The PDK used here is IHP SG13G2 with a modified .lib file: the timing, capacitance and power values were changed, while the .lef, .gds and wire RC files are unchanged. All results below are for the modified .lib, and differ from what the original PDK gives.

## src/rtl/rr_lock_arb.sv

```systemverilog
// Round-robin arbiter with grant locking. A registered one-hot grant is held
// until the owner releases it, drops its request, or reaches the hold limit.
module rr_lock_arb #(
  parameter  int width_p    = 8,
  parameter  int hold_max_p = 15,
  localparam int addr_w_lp  = $clog2(width_p),
  localparam int cnt_w_lp   = $clog2(hold_max_p + 1)
) (
  input  logic                 clk_i,
  input  logic                 reset_n_i,
  input  logic [width_p-1:0]   reqs_i,
  input  logic                 release_i,
  output logic [width_p-1:0]   grants_o,
  output logic [addr_w_lp-1:0] addr_o,
  output logic                 v_o,
  output logic                 timeout_o,
  output logic                 state_o
);

  typedef enum logic {IDLE = 1'b0, BUSY = 1'b1} state_t;

  localparam int sum_w_lp = addr_w_lp + 1;

  state_t               state_q, state_d;
  logic [addr_w_lp-1:0] ptr_q, ptr_d;
  logic [cnt_w_lp-1:0]  cnt_q, cnt_d;
  logic [width_p-1:0]   grants_q, grants_d;
  logic [addr_w_lp-1:0] addr_q, addr_d;
  logic                 timeout_q, timeout_d;

  logic                 found;
  logic [addr_w_lp-1:0] sel;
  logic [sum_w_lp-1:0]  sum;
  logic                 rel_exit, drop_exit, hold_exit, busy_exit;

  // Scan ptr, ptr+1, ... with wrap; the first set request wins.
  always_comb begin
    found = 1'b0;
    sel   = '0;
    sum   = '0;
    for (int i = 0; i < width_p; i++) begin
      sum = {1'b0, ptr_q} + sum_w_lp'(i);
      if (sum >= sum_w_lp'(width_p)) sum = sum - sum_w_lp'(width_p);
      if (!found && reqs_i[sum[addr_w_lp-1:0]]) begin
        found = 1'b1;
        sel   = sum[addr_w_lp-1:0];
      end
    end
  end

  assign rel_exit  = release_i;
  assign drop_exit = ~reqs_i[addr_q];
  assign hold_exit = (cnt_q == cnt_w_lp'(hold_max_p));
  assign busy_exit = rel_exit | drop_exit | hold_exit;

  always_ff @(posedge clk_i or negedge reset_n_i) begin
    if (!reset_n_i) begin
      state_q   <= IDLE;
      ptr_q     <= '0;
      cnt_q     <= '0;
      grants_q  <= '0;
      addr_q    <= '0;
      timeout_q <= 1'b0;
    end else begin
      state_q   <= state_d;
      ptr_q     <= ptr_d;
      cnt_q     <= cnt_d;
      grants_q  <= grants_d;
      addr_q    <= addr_d;
      timeout_q <= timeout_d;
    end
  end

  always_comb begin
    state_d = state_q;
    ptr_d   = ptr_q;
    cnt_d   = cnt_q;
    case (state_q)
      IDLE: begin
        if (found) begin
          state_d = BUSY;
          cnt_d   = cnt_w_lp'(1);
        end
      end
      BUSY: begin
        if (busy_exit) begin
          state_d = IDLE;
          cnt_d   = '0;
          ptr_d   = (addr_q == addr_w_lp'(width_p - 1)) ? '0
                                                        : addr_q + addr_w_lp'(1);
        end else begin
          cnt_d = cnt_q + cnt_w_lp'(1);
        end
      end
      default: state_d = IDLE;
    endcase
  end

  // Timeout only when the hold limit alone ends the grant.
  always_comb begin
    grants_d  = grants_q;
    addr_d    = addr_q;
    timeout_d = 1'b0;
    case (state_q)
      IDLE: begin
        if (found) begin
          grants_d      = '0;
          grants_d[sel] = 1'b1;
          addr_d        = sel;
        end
      end
      BUSY: begin
        if (busy_exit) begin
          grants_d  = '0;
          addr_d    = '0;
          timeout_d = hold_exit & ~rel_exit & ~drop_exit;
        end
      end
      default: begin
        grants_d = '0;
        addr_d   = '0;
      end
    endcase
  end

  assign grants_o  = grants_q;
  assign addr_o    = addr_q;
  assign v_o       = |grants_q;
  assign timeout_o = timeout_q;
  assign state_o   = state_q;

endmodule

```

## config.mk

```make
export PLATFORM = ihp-sg13g2
export DESIGN_NAME = rr_lock_arb
export DESIGN_NICKNAME = d
export VERILOG_FILES = /design/src/rtl/rr_lock_arb.sv
export SDC_FILE = /design/constraint.sdc
export NUM_CORES = 1
export LEC_CHECK = 0
export BUFFER_PORTS_ARGS = -buffer_cell sg13g2_buf_2
export CAP_MARGIN = 20
export CELL_PAD_IN_SITES_DETAIL_PLACEMENT = 1
export CELL_PAD_IN_SITES_GLOBAL_PLACEMENT = 1
export CORE_MARGIN = 20
export CORE_UTILIZATION = 38
export CTS_CLUSTER_SIZE = 7
export DETAILED_ROUTE_END_ITERATION = 8
export LIB_FILES = /design/modified/sg13g2_stdcell_typ_1p20V_25C.lib
export PLACE_DENSITY = 0.79
export SLEW_MARGIN = 40
export SYNTH_ARGS = -nofsm -noshare
export SYNTH_HDL_FRONTEND = slang
export SYNTH_SLANG_ARGS = --single-unit
```

## constraint.sdc

```tcl
create_clock -name clk_i -period 1.3 [get_ports clk_i]
set_input_delay 0.065 -clock clk_i [delete_from_list [all_inputs] [get_ports clk_i]]
set_output_delay 0.065 -clock clk_i [all_outputs]
set_load 0.05 [all_outputs]
```

## ihp-sg13g2_excerpts/config.mk

```make
# Some lines of ihp-sg13g2/config.mk
# A value set with ?= is a default, which the design's own settings replace.
export DONT_USE_CELLS += \
sg13g2_lgcp_1 \
sg13g2_sighold \
sg13g2_slgcp_1 \
sg13g2_dfrbp_2
export CORE_MARGIN ?= 17.5
export PLACE_DENSITY ?= 0.65
export MIN_ROUTING_LAYER    ?= Metal2
export MAX_ROUTING_LAYER    ?= Metal5
```

## ihp-sg13g2_excerpts/tech.lef

```lef
# Some lines of ihp-sg13g2/lef/sg13g2_tech.lef
LAYER Metal2
  TYPE ROUTING ;
  DIRECTION VERTICAL ;
  PITCH 0.48 ;
  WIDTH 0.20 ;
END Metal2
LAYER Metal3
  TYPE ROUTING ;
  DIRECTION HORIZONTAL ;
  PITCH 0.42 ;
  WIDTH 0.20 ;
END Metal3
LAYER Metal4
  TYPE ROUTING ;
  DIRECTION VERTICAL ;
  PITCH 0.48 ;
  WIDTH 0.20 ;
END Metal4
LAYER Metal5
  TYPE ROUTING ;
  DIRECTION HORIZONTAL ;
  PITCH 0.42 ;
  WIDTH 0.20 ;
END Metal5
# Some lines of ihp-sg13g2/lef/sg13g2_stdcell.lef
SITE CoreSite
  CLASS CORE ;
  SIZE 0.48 BY 3.78 ;
END CoreSite
```

## ihp-sg13g2_excerpts/setRC.tcl

```tcl
# Some lines of ihp-sg13g2/setRC.tcl
# Resistance in kohm and capacitance in pF, per um of wire. Final timing uses extracted values instead.
set_layer_rc -layer Metal2 -resistance 2.53519E-03 -capacitance 1.69121E-04
set_layer_rc -layer Metal3 -resistance 1.54329E-03 -capacitance 1.82832E-04
set_layer_rc -layer Metal4 -resistance 6.31424E-04 -capacitance 1.66454E-04
set_layer_rc -layer Metal5 -resistance 6.84051E-04 -capacitance 8.57431E-05
set_wire_rc -signal -resistance 2.07259E-03 -capacitance 1.73072E-04
set_wire_rc -clock -resistance 2.48603E-03 -capacitance 1.44812E-04
```

## ihp-sg13g2_excerpts/modified/cells.lib

```liberty
/* modified .lib: these are not the original PDK's values */
/* Excerpt of the modified library that the flow read. Cells: for some kinds of gate, the type with
   the most total area after synthesis (run 1). It also covers part of the worst setup path after
   layout (run 1). Some of that path's arcs have their delay table, with only the index points near
   the path's slews and loads. Where several tables fit an arc's edges, the slowest sets its delay;
   tables that set no delay on this path are left out. Further tables are examples, with their first
   few index points only. Other cells, attributes and tables are omitted. */
/* /design/modified/sg13g2_stdcell_typ_1p20V_25C.lib (modified) */
library (sg13g2_stdcell_typ_1p20V_25C) {
  delay_model : table_lookup;
  capacitive_load_unit (1,pf);
  leakage_power_unit : "1pW";
  time_unit : "1ns";
  voltage_unit : "1V";
  nom_voltage : 1.2;
  power_lut_template (POWER_7x7ds1) {
    variable_1 : input_transition_time;
    variable_2 : total_output_net_capacitance;
  }
  lu_table_template (TIMING_DELAY_7x7ds1) {
    variable_1 : input_net_transition;
    variable_2 : total_output_net_capacitance;
  }
  power_lut_template (passive_POWER_7x1ds1) {
    variable_1 : input_transition_time;
  }
  cell (sg13g2_a21o_1) {
    area : 12.7008;
    pin (X) {
      direction : "output";
      function : "((A1*A2)+B1)";
      timing () {
        related_pin : "A2";
        timing_sense : positive_unate;
        timing_type : combinational;
        when : "!B1";
        cell_rise (TIMING_DELAY_7x7ds1) {
          index_1 ("0.0966, 0.174, 0.3294, 0.6408");
          index_2 ("0.001, 0.0234, 0.039");
          values ( \
            "0.123807, 0.198368, 0.244465", \
            "0.14928, 0.224991, 0.271165", \
            "0.187709, 0.265488, 0.311656", \
            "0.243679, 0.32686, 0.373364" \
          );
        }
      }
    }
    pin (A1) {
      direction : "input";
      capacitance : 0.00260888;
    }
    pin (A2) {
      direction : "input";
      capacitance : 0.00269505;
    }
    pin (B1) {
      direction : "input";
      capacitance : 0.00252636;
    }
  }
  cell (sg13g2_a21oi_1) {
    area : 9.072;
    cell_leakage_power : 60.6728;
    pin (Y) {
      direction : "output";
      function : "!((A1*A2)+B1)";
    }
    pin (A1) {
      direction : "input";
      capacitance : 0.00289336;
    }
    pin (A2) {
      direction : "input";
      capacitance : 0.00292751;
    }
    pin (B1) {
      direction : "input";
      capacitance : 0.00276316;
    }
  }
  cell (sg13g2_and2_1) {
    area : 9.072;
    cell_leakage_power : 96.327;
    pin (X) {
      direction : "output";
      function : "(A*B)";
    }
    pin (A) {
      direction : "input";
      capacitance : 0.00190692;
    }
    pin (B) {
      direction : "input";
      capacitance : 0.00190209;
    }
  }
  cell (sg13g2_and4_1) {
    area : 14.5152;
    pin (X) {
      direction : "output";
      function : "(A*B*C*D)";
      timing () {
        related_pin : "B";
        timing_sense : positive_unate;
        timing_type : combinational;
        cell_fall (TIMING_DELAY_7x7ds1) {
          index_1 ("0.0186, 0.0966");
          index_2 ("0.001, 0.0234, 0.039");
          values ( \
            "0.0427967, 0.0785565, 0.100226", \
            "0.0660492, 0.102442, 0.124231" \
          );
        }
      }
    }
    pin (A) {
      direction : "input";
      capacitance : 0.00177733;
    }
    pin (B) {
      direction : "input";
      capacitance : 0.00187184;
    }
    pin (C) {
      direction : "input";
      capacitance : 0.00186839;
    }
    pin (D) {
      direction : "input";
      capacitance : 0.00187436;
    }
  }
  cell (sg13g2_buf_16) {
    area : 45.36;
    pin (X) {
      direction : "output";
      function : "A";
      timing () {
        related_pin : "A";
        timing_sense : positive_unate;
        timing_type : combinational;
        cell_fall (TIMING_DELAY_7x7ds1) {
          index_1 ("0.0186, 0.0966");
          index_2 ("0.001, 0.3744");
          values ( \
            "0.0473422, 0.09717", \
            "0.0751177, 0.125916" \
          );
        }
      }
    }
    pin (A) {
      direction : "input";
      capacitance : 0.0156859;
    }
  }
  cell (sg13g2_buf_8) {
    area : 23.5872;
    cell_leakage_power : 429.468;
    pin (X) {
      direction : "output";
      function : "A";
    }
    pin (A) {
      direction : "input";
      capacitance : 0.00788052;
    }
  }
  cell (sg13g2_dfrbpq_1) {
    area : 48.9888;
    cell_leakage_power : 209.312;
    pin (Q) {
      direction : "output";
      function : "IQ";
    }
    pin (CLK) {
      direction : "input";
      capacitance : 0.00193878;
      internal_power () {
        rise_power (passive_POWER_7x1ds1) {
          index_1 ("0.0186, 0.0966, 0.174");
          values ( \
            "0.0184482, 0.017803, 0.0178471" \
          );
        }
      }
    }
    pin (D) {
      direction : "input";
      capacitance : 0.000993734;
    }
    pin (RESET_B) {
      direction : "input";
      capacitance : 0.00356066;
    }
    ff (IQ,IQN) {
      clear : "RESET_B'";
      clocked_on : "CLK";
      next_state : "D";
    }
  }
  cell (sg13g2_dfrbpq_2) {
    area : 50.8032;
    pin (Q) {
      direction : "output";
      function : "IQ";
      timing () {
        related_pin : "CLK";
        timing_sense : non_unate;
        timing_type : rising_edge;
        cell_fall (TIMING_DELAY_7x7ds1) {
          index_1 ("0.0186, 0.0966, 0.174");
          index_2 ("0.001, 0.0468, 0.078");
          values ( \
            "0.0984096, 0.13521, 0.155895", \
            "0.12058, 0.157338, 0.178045", \
            "0.135516, 0.172271, 0.19298" \
          );
        }
      }
    }
    pin (CLK) {
      direction : "input";
      capacitance : 0.00194534;
    }
    pin (D) {
      direction : "input";
      capacitance : 0.000996296;
    }
    pin (RESET_B) {
      direction : "input";
      capacitance : 0.0035915;
    }
    ff (IQ,IQN) {
      clear : "RESET_B'";
      clocked_on : "CLK";
      next_state : "D";
    }
  }
  cell (sg13g2_inv_1) {
    area : 5.4432;
    cell_leakage_power : 41.5821;
    pin (Y) {
      direction : "output";
      function : "!(A)";
      timing () {
        related_pin : "A";
        timing_sense : negative_unate;
        timing_type : combinational;
        cell_rise (TIMING_DELAY_7x7ds1) {
          index_1 ("0.0186, 0.0966");
          index_2 ("0.001, 0.0234");
          values ( \
            "0.0146009, 0.0602768", \
            "0.0282817, 0.0904391" \
          );
        }
      }
    }
    pin (A) {
      direction : "input";
      capacitance : 0.00189252;
    }
  }
  cell (sg13g2_mux4_1) {
    area : 38.1024;
    cell_leakage_power : 232.488;
    pin (X) {
      direction : "output";
      function : "(A0*(!S0*!S1))+(A1*(S0*!S1))+(A2*(!S0*S1))+(A3*(S0*S1))";
      timing () {
        related_pin : "A0";
        timing_sense : positive_unate;
        timing_type : combinational;
        cell_fall (TIMING_DELAY_7x7ds1) {
          index_1 ("0.0186, 0.0966");
          index_2 ("0.001, 0.0234");
          values ( \
            "0.116878, 0.174613", \
            "0.140159, 0.198175" \
          );
        }
      }
      internal_power () {
        related_pin : "S1";
        rise_power (POWER_7x7ds1) {
          index_1 ("0.0186, 0.0966, 0.174");
          index_2 ("0.001, 0.0234, 0.039");
          values ( \
            "0.00788266, 0.00819981, 0.00824825", \
            "0.00819366, 0.00857781, 0.00860303", \
            "0.00848193, 0.00877248, 0.0088488" \
          );
        }
      }
    }
    pin (A0) {
      direction : "input";
      capacitance : 0.00239286;
    }
    pin (A1) {
      direction : "input";
      capacitance : 0.00237338;
    }
    pin (A2) {
      direction : "input";
      capacitance : 0.0023917;
    }
    pin (A3) {
      direction : "input";
      capacitance : 0.00244482;
    }
    pin (S0) {
      direction : "input";
      capacitance : 0.00709395;
    }
    pin (S1) {
      direction : "input";
      capacitance : 0.00431552;
    }
  }
  cell (sg13g2_nand2_1) {
    area : 7.2576;
    cell_leakage_power : 47.1224;
    pin (Y) {
      direction : "output";
      function : "!(A*B)";
      internal_power () {
        related_pin : "B";
        rise_power (POWER_7x7ds1) {
          index_1 ("0.0186, 0.0966, 0.174");
          index_2 ("0.001, 0.0234, 0.039");
          values ( \
            "0.00272377, 0.00292979, 0.00289532", \
            "0.00251076, 0.00273971, 0.00274696", \
            "0.00267321, 0.0026536, 0.00270541" \
          );
        }
      }
    }
    pin (A) {
      direction : "input";
      capacitance : 0.00236646;
    }
    pin (B) {
      direction : "input";
      capacitance : 0.00244206;
    }
  }
  cell (sg13g2_nand2_2) {
    area : 10.8864;
    pin (Y) {
      direction : "output";
      function : "!(A*B)";
      timing () {
        related_pin : "A";
        timing_sense : negative_unate;
        timing_type : combinational;
        cell_fall (TIMING_DELAY_7x7ds1) {
          index_1 ("0.0186, 0.0966");
          index_2 ("0.001, 0.0468");
          values ( \
            "0.0274814, 0.127202", \
            "0.0481776, 0.168186" \
          );
        }
      }
    }
    pin (A) {
      direction : "input";
      capacitance : 0.00458513;
    }
    pin (B) {
      direction : "input";
      capacitance : 0.00468477;
    }
  }
  cell (sg13g2_nor2_1) {
    area : 7.2576;
    cell_leakage_power : 38.1448;
    pin (Y) {
      direction : "output";
      function : "!(A+B)";
    }
    pin (A) {
      direction : "input";
      capacitance : 0.00209807;
    }
    pin (B) {
      direction : "input";
      capacitance : 0.00201415;
    }
  }
  cell (sg13g2_nor2_2) {
    area : 10.8864;
    pin (Y) {
      direction : "output";
      function : "!(A+B)";
      timing () {
        related_pin : "B";
        timing_sense : negative_unate;
        timing_type : combinational;
        cell_fall (TIMING_DELAY_7x7ds1) {
          index_1 ("0.0186, 0.0966");
          index_2 ("0.001, 0.0234, 0.039");
          values ( \
            "0.0134348, 0.0323751, 0.0442373", \
            "0.0262706, 0.0591939, 0.0744192" \
          );
        }
      }
    }
    pin (A) {
      direction : "input";
      capacitance : 0.00400429;
    }
    pin (B) {
      direction : "input";
      capacitance : 0.00386698;
    }
  }
  cell (sg13g2_o21ai_1) {
    area : 9.072;
    cell_leakage_power : 79.7832;
    pin (Y) {
      direction : "output";
      function : "!((A1+A2)*B1)";
      timing () {
        related_pin : "A1";
        timing_sense : negative_unate;
        timing_type : combinational;
        cell_rise (TIMING_DELAY_7x7ds1) {
          index_1 ("0.0186, 0.0966");
          index_2 ("0.001, 0.0234, 0.039");
          values ( \
            "0.0588205, 0.196792, 0.291266", \
            "0.0839065, 0.225308, 0.320031" \
          );
        }
      }
    }
    pin (A1) {
      direction : "input";
      capacitance : 0.00337155;
    }
    pin (A2) {
      direction : "input";
      capacitance : 0.0033406;
    }
    pin (B1) {
      direction : "input";
      capacitance : 0.00320963;
    }
  }
  cell (sg13g2_or3_2) {
    area : 14.5152;
    cell_leakage_power : 66.4501;
    pin (X) {
      direction : "output";
      function : "(A+B+C)";
      timing () {
        related_pin : "A";
        timing_sense : positive_unate;
        timing_type : combinational;
        cell_rise (TIMING_DELAY_7x7ds1) {
          index_1 ("0.0186, 0.0966, 0.174");
          index_2 ("0.001, 0.0468");
          values ( \
            "0.0796815, 0.158495", \
            "0.126522, 0.206092", \
            "0.160082, 0.241821" \
          );
        }
      }
    }
    pin (A) {
      direction : "input";
      capacitance : 0.00245641;
    }
    pin (B) {
      direction : "input";
      capacitance : 0.00239546;
    }
    pin (C) {
      direction : "input";
      capacitance : 0.00227687;
    }
  }
  cell (sg13g2_xor2_1) {
    area : 14.5152;
    cell_leakage_power : 112.738;
    pin (X) {
      direction : "output";
      function : "(A^B)";
      timing () {
        related_pin : "A";
        timing_sense : non_unate;
        timing_type : combinational;
        cell_rise (TIMING_DELAY_7x7ds1) {
          index_1 ("0.0186, 0.0966");
          index_2 ("0.001, 0.0234");
          values ( \
            "0.0364102, 0.118214", \
            "0.0541506, 0.138736" \
          );
        }
      }
    }
    pin (A) {
      direction : "input";
      capacitance : 0.00482603;
    }
    pin (B) {
      direction : "input";
      capacitance : 0.00431391;
    }
  }
}
```

Results with the modified .lib:
# Use of the excerpt's cells after synthesis (run 1)
[synth_cells_by_type]
columns = ["lib_cell", "n", "area_um2"]
rows = [
  ["dfrbpq_1", 20, 979.8],
  ["mux4_1", 13, 495.3],
  ["nand2_1", 28, 203.2],
  ["o21ai_1", 22, 199.6],
  ["nor2_1", 20, 145.2],
  ["buf_8", 5, 117.9],
  ["a21oi_1", 12, 108.9],
  ["a21o_1", 8, 101.6],
  ["and2_1", 8, 72.6],
  ["inv_1", 13, 70.8],
  ["buf_16", 1, 45.4],
  ["xor2_1", 3, 43.5],
  ["or3_2", 2, 29.0],
  ["and4_1", 1, 14.5],
  ["types not in the excerpt (22)", 76, 934.3],
  ["all cells", 232, 3561.6],
]

# Worst setup path after layout (run 1), arc by arc
# Extracted parasitics: loads include the wires, and delays are computed at the effective capacitance, not at the whole load.
[layout_path_start]
path_kind = "register to register"
launch_clk_at_ns = 0.1391
[layout_arcs]
columns = ["lib_cell", "arc", "edges", "input_wire_delay_ns", "in_slew_ns", "fanout", "output_load_pF", "cell_delay_ns", "t_out_ns"]
rows = [
  ["dfrbpq_2", "CLK to Q", "rise to fall", 0.0000, 0.0335, 3, 0.0251, 0.1218, 0.2609],
  ["buf_8", "A to X", "fall to fall", 0.0002, 0.0301, 5, 0.0346, 0.0602, 0.3213],
  ["buf_16", "A to X", "fall to fall", 0.0003, 0.0210, 3, 0.0341, 0.0525, 0.3741],
  ["buf_16", "A to X", "fall to fall", 0.0006, 0.0166, 6, 0.0347, 0.0511, 0.4257],
  ["mux2_1", "S to X", "fall to rise", 0.0003, 0.0166, 3, 0.0168, 0.1193, 0.5453],
  ["nor2_2", "B to Y", "rise to fall", 0.0004, 0.0605, 1, 0.0098, 0.0306, 0.5763],
  ["mux4_1", "A0 to X", "fall to fall", 0.0002, 0.0200, 3, 0.0153, 0.1539, 0.7304],
  ["and4_1", "B to X", "fall to fall", 0.0003, 0.0565, 2, 0.0069, 0.0636, 0.7943],
  ["a221oi_1", "A1 to Y", "fall to rise", 0.0000, 0.0214, 2, 0.0099, 0.1966, 0.9908],
  ["buf_1", "A to X", "rise to rise", 0.0001, 0.1938, 4, 0.0193, 0.1218, 1.1128],
  ["nand2_2", "A to Y", "rise to fall", 0.0002, 0.0663, 1, 0.0073, 0.0555, 1.1685],
  ["a221oi_1", "B2 to Y", "fall to rise", 0.0001, 0.0416, 2, 0.0086, 0.1930, 1.3616],
  ["a21o_1", "A2 to X", "rise to rise", 0.0001, 0.1794, 1, 0.0029, 0.1570, 1.5187],
]
[layout_capture]
t_arrival_ns = 1.5187
required_time_ns = 1.3637
setup_slack_ns = -0.1550

Results with the modified .lib:
==> metrics list, run 1 <==
* Post-synth top area cell: sg13g2_dfrbpq_1
- On the final layout, the worst clock skew is 0.00707 ns.
- For this design, the slowest cell found on the critical path is sg13g2_a221oi_1.
- The first detailed-routing pass ran for 4 iterations.
- Starting density of the core: 0.407
- Static Leakage: 141 nW
- The synthesized netlist occupies a cell area of 3560 µm².
* Max-slew headroom: 0.923
- Final critical path time including I/O delays and setup: 1.46 ns
* Max-slew violation total from the final report: 0
- Nets: 349
- Number of distinct library cell variants in the gate-level netlist after synthesis: 36
- Counting every instance in the synthesized netlist gives 232.
- After layout, the design draws a total of 0.00589 W.
* Final Hold Violating Endpoints: 0
- Number of cells after detailed placement: 313
- The initial antenna violation count came to 0.
- In the finished design, the share of the clock period the worst path needs comes to 1.12.
- Across all setup checks in the final design, the least slack found is -0.155 ns.
- For this run, the number of Yosys warnings is 1.
* Crit Path Category: reg2reg
* Tightest hold margin: 0.0652 ns
* Footprint of the flip-flops and latches: 985 µm²
- Each instance of the synthesized netlist takes up on average 15.4 µm².
- Measured along the y axis, the die boundary spans 137 µm.
* Number of buffers inserted by port buffering: 24
- Filler cell count in the final layout: 642
* Number of max-fanout violations in the final report: 0
- Outcome: finished, violations left
- Entering global routing, the biggest net connects 9 pins.
- The critical path starts at ptr_q[0].
* Standard cell core area: 8750 µm²
- Proportion of synthesized chip area in sequential cells: 0.275
* Delay of the slowest cell on the worst path: 0.20 ns
- Transition time at the pin with the least slew margin: 0.194 ns
* Tap Cells: 0
* Die outline width: 137 µm
* Metal3 layer wire length in the routed design: 3.46 mm
- Counting every sink on the clock net gives 20.
- Type of destination of the critical path: flop
- Worst flop-to-flop path startpoint: ptr_q[0]
* Post-route DRC: 0
- Antenna cell count: 0
- Of the post-synthesis cell area, the dominant cell type holds 0.275.
- Setup slack on the worst reg-to-reg path comes out at -0.16 ns.
- The checks that failed: setup timing.
- Among all flip-flop cells after synthesis, the most frequent one is sg13g2_dfrbpq_1.
* Post-synthesis to final-layout area growth: 26.1%
* Number of max-cap violations: 0
- Buffers inserted during clock tree synthesis total 5.
* Fraction of final layout cells with drive strength greater than 1: 0.215
- Leading cell type in the layout, fill and taps excluded: sg13g2_buf_1
- Wire length the detailed router placed on Metal2: 5.57 mm
* Crit path max fanout: 6
* Number of buffers added to fix hold violations after cts: 0
- Summing all multi-input logic gate instances after layout gives 2270 µm².
* Average wire per standard cell: 27.1 µm
* Total via count in the routed design: 2101
- Unrepaired setup endpoints after global routing: true
- The floorplan has 24 rows.
- Once detail routing completed, the nets flagged for antenna violations numbered 0.
- Starting DRT DRC Count: 151
- Worst IR Drop VDD: 0.00936 V
* Worst Setup Start Kind: flop
- Main area contributors after synthesis: sg13g2_dfrbpq_1 28%, sg13g2_mux4_1 14%, sg13g2_nand2_1 5.7%, sg13g2_o21ai_1 5.6%, sg13g2_mux2_1 5.1%
- Final non-filler cell total: 339
- At the end of the flow the core is filled with cells to 0.513.
- First-pass GRT wire length: 14.5 mm
- Power Density: 1310 nW/µm²
* HPWL Detailed: 7.15 mm
* Total Die Area: 18700 µm²
- Aggregate global-route resource usage: 0.0666
- Required time worst endpoint: 1.36 ns
* Number of synthesized register bits: 20
* Count of endpoints failing setup in the final report: 11
- Wire length after detailed routing: 9.20 mm
- In this run the clock root is driven by a sg13g2_buf_4.
- H-tree lvl count: 2
* Critical path cell sequence: buf_8 > buf_16 > buf_16 > mux2_1 > nor2_2 > mux4_1 > and4_1 > a221oi_1 > buf_1 > nand2_2 > a221oi_1 > a21o_1
- Total length of routed Metal4 wires: 169 µm
- 25 I/O pins were placed.
- Overflow left after global routing: 0
- Latest clock arrival within the worst-skew pair: 0.14 ns
- Clock-pin slew was measured on the worst setup and hold paths at 0.03 ns.
- Timing would allow up to 0.687 GHz.
- Dividing the detail-routed via count by the number of cells gives 6.20.
- Mapped Nets: 243
- The top cell types in the final layout, fill and taps aside, are 71 x sg13g2_buf_1, 38 x sg13g2_buf_2, 24 x sg13g2_nand2_1.
- Final weighted congestion in routability-driven placement: 0.512
* Worst min path class: in2async
- The clock passes through at most 2 buffers.
* Vias in the first global route: 2234
* Clock tree from TritonCTS: built
* Final setup TNS: -1.40 ns
- Critical path arrival: 1.52 ns
-- per-layer routing --
metal   vias up  global-route usage  part of all wire
Metal5        -                   0                 0
Metal4        0                   0             0.018
Metal3       34              0.0895              0.38
Metal2      982               0.190              0.61
Metal1     1085                   -                 -
-- sequential cells by signal, summed over array words and instances, names as in the netlist --
register   cells
cnt_q          4
addr_o         3
state_o        1
ptr_q          3
grants_o       8
timeout_o      1
-- cell usage after synthesis (all sizes together) (2+ instances only) --
master	n
nand3	6
inv	15
nor2	20
nor4	5
nor3	9
nand2	28
a22oi	3
mux2	14
and4	2
nand2b	4
or3	3
buf	17
nor2b	3
a21oi	12
mux4	13
dfrbpq	20
a21o	8
and3	5
o21ai	22
and2	8
xor2	3
a221oi	7
-- cell families (layout without fill, tap and decap cells) --
group | Yosys count | in the layout | synth area share
simple gates | 97 | 97 | 0.241
mux | 27 | 27 | 0.212
xor+xnor | 4 | 4 | 0.0163
buf+inv | 32 | 139 | 0.102
flops | 20 | 20 | 0.275
compound gates | 52 | 52 | 0.153
-- timing repair --
action,CTS,global route
gates cloned,0,0
setup buffers,20,6
pin swaps,14,8
endpoints found under the setup margin,11,12
resized for setup,18,5
-- metrics by stage --
step                      instance area, µm²  worst slack (ns)
final                                   4490            -0.155
after global placement                  4110            -0.104
after global routing                    4490            -0.236
after floorplan                         3560           -0.0984
after CTS                               4490            -0.143
after detailed placement                4110            -0.175
-- power by group --
group          switching, W  internal, W  total [W]
Sequential         0.000157      0.00186    0.00202
Clock              0.000132     0.000163   0.000295
Combinational       0.00163      0.00194    0.00358
Total               0.00192      0.00396    0.00589
-- cell type report --
type,count,area share
timing repair buffer,116,0.236
multi-input combinational,180,0.505
sequential,20,0.219
inverter,15,0.0198
clock inverter,3,0.00363
clock buffer,5,0.0162
-- worst paths after layout --
path / endpoint / depth (start not counted)
min in group clk_i: cnt_q[0] / 5
setup / recovery: grants_o[2] / 12
hold reg to reg: grants_o[6] / 2
hold / removal: ptr_q[1] / 1
max in group asynchronous: cnt_q[2] / 2
setup reg to reg: grants_o[2] / 12
-- worst max-delay path: cells and delay by family (launching register included) --
| kind | cells | cell delay (ns) |
|---|---|---|
| AOI/OAI and AO/OA | 3 | 0.55 |
| buffers and inverters | 4 | 0.28 |
| DFF | 1 | 0.12 |
| muxes | 2 | 0.27 |
| and+or+nand+nor | 3 | 0.15 |
No activity file was read; power rests on OpenSTA's default activity.
==> run 2: changes to the inputs <==
--- a/config.mk
+++ b/config.mk
@@ -5,7 +5,7 @@
 export SDC_FILE = /design/constraint.sdc
 export NUM_CORES = 1
 export LEC_CHECK = 0
-export BUFFER_PORTS_ARGS = -buffer_cell sg13g2_buf_2
+export BUFFER_PORTS_ARGS = -buffer_cell sg13g2_buf_4
 export CAP_MARGIN = 20
 export CELL_PAD_IN_SITES_DETAIL_PLACEMENT = 1
 export CELL_PAD_IN_SITES_GLOBAL_PLACEMENT = 1
Results with the modified .lib:
==> metrics list, run 2 (synthesized netlist as in run 1, its figures left out) <==
- Outcome: finished, violations left
- Violations in the final reports: setup timing
* Required time worst endpoint: 1.36 ns
- Vias in the first global route: 2130
- Critical path arrival: 1.48 ns
* Starting density of the core: 0.407
- On the final layout, the worst clock skew is 0.00411 ns.
- After detailed routing, the average wire length per cell comes to 26.2 µm.
* Metal3 layer wire length in the routed design: 3.54 mm
* Net switching fraction of the power: 0.319
- For this run, the detailed router's first-pass iteration total came to 4.
- Crit Path Category: reg2reg
* Latest clock arrival within the worst-skew pair: 0.14 ns
* Final Hold Violating Endpoints: 0
* Number of max-cap violations: 0
- Unrepaired setup endpoints after global routing: true
- For this block, the via count after detailed routing is 2118.
- Entering global routing, the biggest net connects 9 pins.
* Count of endpoints failing setup in the final report: 11
- Across all setup checks in the final design, the least slack found is -0.125 ns.
- The floorplan step defined a die boundary enclosing 18700 µm².
- Final setup TNS: -1.15 ns
* Max-slew headroom: 0.894
- Reg2Reg Setup Slack: -0.13 ns
- STA classifies the critical path endpoint as a flop.
- For this block, the routed nets add up to 8.85 mm of wire.
* Overflow left after global routing: 0
- In the global route stage, overall resource usage came out at 0.0630.
* Crit path max fanout: 3
- Total length of routed Metal4 wires: 202 µm
* Static Leakage: 141 nW
* Number of buffers inserted by port buffering: 24
- Number of flip-flops under the largest register name: 8
* Final weighted congestion in routability-driven placement: 0.509
- The path class of the tightest hold or removal check is in2async.
* Logic pwr share: 0.612
* Share of total power in the clock network: 0.050
- The tree built by TritonCTS fans out to 20 sinks.
- Clock-pin slew was measured on the worst setup and hold paths at 0.03 ns.
* Post-route DRC: 0
* Die height: 137 µm
- Leaving out fill and tap cells, the most frequent cells in the layout are 66 x sg13g2_buf_1, 34 x sg13g2_buf_4, 22 x sg13g2_o21ai_1.
- For this block, the initial DRC count from the detailed router was 146.
- In this run the count of I/O pins placed on the die edge is 25.
- Final critical path time including I/O delays and setup: 1.43 ns
* Global routing usage on Metal3: 0.0897
- Tap Cells: 0
- The region available for standard cell placement spans 8750 µm².
* First-pass GRT wire length: 13.8 mm
* Number of rows in the core area: 24
- 0 antenna diodes ended up in the layout.
- Dividing the final minimum period by the clock period gives 1.10.
- The detailed router put a total of 5.12 mm of wire on Metal2.
* Initial antenna violation count: 0
- Clock buffers created by TritonCTS: 5
- In this run the number of H-tree levels came out at 2.
* Post-synthesis to final-layout area growth: 28.5%
- Worst IR Drop VDD: 0.00811 V
* Peak-usage layer in the global routing report: Metal2
- Of the cells placed in the final design, the portion with a size suffix greater than 1 is 0.225.
- Internal power: 0.00400 W
- The root buffer cell chosen for the clock tree is sg13g2_buf_4.
- The final-report max-slew violation count was 0.
- The net count of the finished layout is 348.
* Peak clock frequency supported by timing: 0.702 GHz
* Routing usage on Metal4: 0
- Power spread over the standard cell area amounts to 1280 nW/µm².
* Via density per instance: 6.27
- Leading cell type in the layout, fill and taps excluded: sg13g2_buf_1
- Metal2 track utilization from global routing: 0.173
- STA classifies the critical path startpoint as a flop.
- Of the total power, registers draw 0.339.
- Clock tree from TritonCTS: built
- Number of max-fanout violations in the final report: 0
- HPWL Detailed: 6.98 mm
- On the final layout, the worst hold slack is 0.0445 ns.
- At the pin with the least slew margin, the transition time is 0.265 ns.
* Sw power: 0.00187 W
- Die outline width: 137 µm
* Post-route ant nets: 0
- Counting along the longest clock path gives a buffer depth of 2.
==> run 2: per-layer routing <==
layer,share of wire,vias to the layer above
Metal1,-,1079
Metal4,0.023,0
Metal5,0,-
Metal2,0.58,999
Metal3,0.40,40
==> run 2: final cells by class <==
class / instances / area, µm²
repair buffers: 115 / 1150
flip-flops and latches: 20 / 983
inverters: 15 / 88.9
clock inverters: 3 / 16.3
multi-input cells: 180 / 2260
fillers: 641 / 4180
clock buffers: 5 / 72.6
==> run 2: stage by stage <==
| stage | cell area, µm² | utilization | cells | setup WS [ns] | power (W) |
|---|---|---|---|---|---|
| 2_1_floorplan | 3560 | - | 232 | -0.0984 | 0.00430 |
| 3_3_place_gp | 4230 | 0.484 | 315 | -0.121 | 0.00513 |
| 3_5_place_dp | 4230 | 0.484 | 315 | -0.162 | 0.00524 |
| 4_1_cts | 4470 | 0.511 | 329 | -0.111 | 0.00570 |
| 5_1_grt | 4580 | 0.523 | 338 | -0.218 | 0.00619 |
| 6_report | 4580 | 0.523 | 338 | -0.125 | 0.00588 |
==> run 2: worst paths after layout <==
check / from / to / cells past startpoint
hold / removal: reset_n_i / addr_o[1] / 1
max in group asynchronous: reset_n_i / addr_o[2] / 3
setup reg to reg: ptr_q[0] / grants_o[5] / 10
setup / recovery: ptr_q[0] / grants_o[5] / 10
hold reg to reg: cnt_q[3] / timeout_o / 2
min in group clk_i: release_i / cnt_q[1] / 5
==> run 2: power groups by stage <==
| stage | clock network (W) | logic (W) | registers [W] |
|---|---|---|---|
| 6_report | 0.000292 | 0.00360 | 0.00199 |
| 2_1_floorplan | 0 | 0.00219 | 0.00211 |
| 5_1_grt | 0.000317 | 0.00387 | 0.00201 |
| 4_1_cts | 0.000294 | 0.00342 | 0.00199 |
| 3_3_place_gp | 0 | 0.00314 | 0.00199 |
| 3_5_place_dp | 0 | 0.00324 | 0.00200 |
==> run 2: timing repair <==
action,4_1_cts,5_1_grt
gates resized for setup,24,9
hold buffers,0,0
hold endpoints to repair,0,0
setup buffers,6,13
endpoints found under the setup margin,11,12
cloned,0,0
pin swaps,9,18
==> run 2: worst max-delay path, cell delays in order, from the launching register on <==
cell and delay, ns:
sg13g2_dfrbpq_2 0.12, sg13g2_buf_2 0.06, sg13g2_mux4_1 0.16, sg13g2_or3_1 0.15
sg13g2_a221oi_1 0.16, sg13g2_buf_2 0.09, sg13g2_and4_1 0.09, sg13g2_a221oi_1 0.09
sg13g2_a221oi_1 0.20, sg13g2_nand3_1 0.15, sg13g2_o21ai_1 0.09
==> run 3: changes to the inputs <==
--- a/config.mk
+++ b/config.mk
@@ -14,7 +14,7 @@
 export CTS_CLUSTER_SIZE = 7
 export DETAILED_ROUTE_END_ITERATION = 8
 export LIB_FILES = /design/modified/sg13g2_stdcell_typ_1p20V_25C.lib
-export PLACE_DENSITY = 0.79
+export PLACE_DENSITY_LB_ADDON = 0.1
 export SLEW_MARGIN = 40
 export SYNTH_ARGS = -nofsm -noshare
 export SYNTH_HDL_FRONTEND = slang
Results with the modified .lib:
==> metrics list, run 3 (synthesized netlist as in run 1, its figures left out) <==
- Worst Setup Start Kind: flop
- Worst IR Drop VDD: 0.0133 V
* Critical path arrival: 1.50 ns
- The core region is 8750 µm².
- The floorplan step set the die height to 137 µm.
- The number of global-route vias before repair was 2286.
- Post-route cell area: 4880 µm²
- For the pin with the worst max-slew slack, the measured transition is 0.177 ns.
- Setup repair after global routing could not meet its margin everywhere.
- STA puts the critical path data required time at 1.36 ns.
- Metal3 layer wire length in the routed design: 3.85 mm
- The HPWL after detailed placement is 6.90 mm.
* Largest net degree at the start of global routing: 9
- Largest delay share family, worst path: compound AO/OA/AOI/OAI gates
* H-tree lvl count: 2
* Total Die Area: 18700 µm²
* Number of buffers inserted by port buffering: 24
- The final layout contains 375 nets.
- Number of max-fanout violations in the final report: 0
* Critical path cell sequence: mux4_1 > or3_1 > a221oi_1 > buf_2 > and4_1 > a221oi_1 > a221oi_1 > buf_2 > nand3_1 > buf_2 > o21ai_1
* Crit Path Category: reg2reg
* Clock tree from TritonCTS: built
- Using the TritonRoute via totals, the vias-per-cell ratio works out to 6.02.
* Starting DRT DRC Count: 141
* Outcome: finished, violations left
- Top metal layer carrying routed signals: Metal4
- Initial DRT Pass Iterations: 4
* Overflow left after global routing: 0
- For this block, wires on Metal2 add up to 5.27 mm.
- Reg2Reg Setup Slack: -0.14 ns
- Worst setup margin: -0.143 ns
- The count of nets left with antenna violations once routing finished came out at 0.
* Wire length after detailed routing: 9.30 mm
- The root buffer cell chosen for the clock tree is sg13g2_buf_4.
* Leading cell type in the layout, fill and taps excluded: sg13g2_buf_1
- Commonest cells after routing, fill and taps aside: 84 x sg13g2_buf_1, 32 x sg13g2_buf_4, 26 x sg13g2_nand2_1
- Number of flip-flops under the largest register name: 8
* First-pass GRT wire length: 14.7 mm
* Initial antenna violation count: 0
- The number of buffers and inverters on the critical path is 3.
* Total length of routed Metal4 wires: 185 µm
* Final weighted congestion in routability-driven placement: 0.497
- Max-slew headroom: 0.929
* Total via count in the routed design: 2197
* Type of destination of the critical path: flop
* Antenna cell count: 0
- The endpoint identified for the worst register-to-register timing path is grants_o[5].
- Peak clock frequency supported by timing: 0.693 GHz
* Post-synthesis to final-layout area growth: 36.9%
* Number of rows in the core area: 24
* Slowest cell on the critical path: sg13g2_or3_1
- For this design the static power due to leakage is 134 nW.
* Number of buffers added to fix hold violations after cts: 0
* Dpl cell area: 4290 µm²
- For the worst flop-to-flop path, the logic depth is 11.
- Max-slew violation total from the final report: 0
* Top-Level Pins: 25
- Dividing the final minimum period by the clock period gives 1.11.
- Die outline width: 137 µm
- Number of max-cap violations: 0
- The checks that failed: setup timing.
- Across the placement rows, the number of tap cells is 0.
* Fraction of final layout cells with drive strength greater than 1: 0.227
- Starting density of the core: 0.407
- Delay of the slowest cell on the worst path: 0.19 ns
* Clock skew after layout: 0.00186 ns
- Clock sink count: 20
- Final critical path time including I/O delays and setup: 1.44 ns
* Final setup TNS: -1.33 ns
* Post-route DRC: 0
- Latest clock arrival within the worst-skew pair: 0.13 ns
* Worst min path class: in2async
- For this run, the total global-route usage over all layers was measured as 0.0665.
- The startpoint identified for the worst register-to-register timing path is ptr_q[0].
- Final Hold Violating Endpoints: 0
* Crit path max fanout: 3
- The number of clock buffers added by TritonCTS is 5.
* Post-CTS clock slew at the launch and capture registers of the worst setup and hold paths: 0.03 ns
* Average wire per standard cell: 25.5 µm
- The clock passes through at most 2 buffers.
- Power Density: 1290 nW/µm²
* Count of endpoints failing setup in the final report: 11
## run 3: changes by cell type in the layout (fill, tap and decap cells not counted), moves of 2 or more
cell	before	now
sg13g2_buf_1	66	84
sg13g2_a21oi_2	1	3
sg13g2_nand2_1	21	26
sg13g2_buf_2	15	22
sg13g2_nand2_2	7	2
sg13g2_a21oi_1	11	9
sg13g2_buf_16	0	2
sg13g2_buf_8	5	7
sg13g2_buf_4	34	32
## run 3: metrics by stage
stage	power, W	util	setup slack [ns]	instances	hold WS, ns
after detailed placement	0.00527	0.490	-0.333	320	0.173
after global routing	0.00665	0.557	-0.268	365	0.0542
after CTS	0.00607	0.541	-0.109	353	0.0578
after global placement	0.00521	0.489	-0.148	319	0.174
after floorplan	0.00430	-	-0.0984	232	0.122
final	0.00628	0.557	-0.143	365	0.0585
## run 3: final cells by class
type / instances / area, µm²
inverter: 15 / 88.9
clock buffer: 5 / 72.6
clock inverter: 3 / 16.3
sequential: 20 / 985
multi-input combinational: 180 / 2260
fill: 610 / 3880
timing repair buffer: 142 / 1460
## run 3: worst reg2reg max path, stage delays in order (launching register included)
cell,delay (ns)
sg13g2_dfrbpq_2,0.13
sg13g2_mux4_1,0.16
sg13g2_or3_1,0.19
sg13g2_a221oi_1,0.17
sg13g2_buf_2,0.09
sg13g2_and4_1,0.09
sg13g2_a221oi_1,0.10
sg13g2_a221oi_1,0.16
sg13g2_buf_2,0.08
sg13g2_nand3_1,0.06
sg13g2_buf_2,0.07
sg13g2_o21ai_1,0.07
## run 3: what timing repair did
item | in CTS | in global routing
setup buffers | 25 | 13
gates resized for setup | 25 | 11
setup endpoints to repair | 11 | 12
pin swaps | 17 | 16
## run 3: metal layers
metal / vias up / track usage
Metal2: 1033 / 0.174
Metal1: 1130 / -
Metal4: 0 / 0
Metal3: 34 / 0.101
Metal5: - / 0
## run 3: how the worst max path moves through the flow
stage / startpoint / end / slack (ns) / depth (start not counted)
2_1_floorplan: ptr_q[0] / grants_o[7] / -0.1 / 9
3_3_place_gp: ptr_q[2] / grants_o[0] / -0.15 / 10
3_5_place_dp: ptr_q[2] / grants_o[2] / -0.33 / 11
4_1_cts: ptr_q[2] / grants_o[1] / -0.11 / 12
5_1_grt: ptr_q[2] / grants_o[2] / -0.27 / 15
6_report: ptr_q[0] / grants_o[5] / -0.14 / 11
## run 3: report_power, final
group	switching [W]	internal [W]
logic	0.00170	0.00229
registers	0.000148	0.00186
clock network	0.000127	0.000163
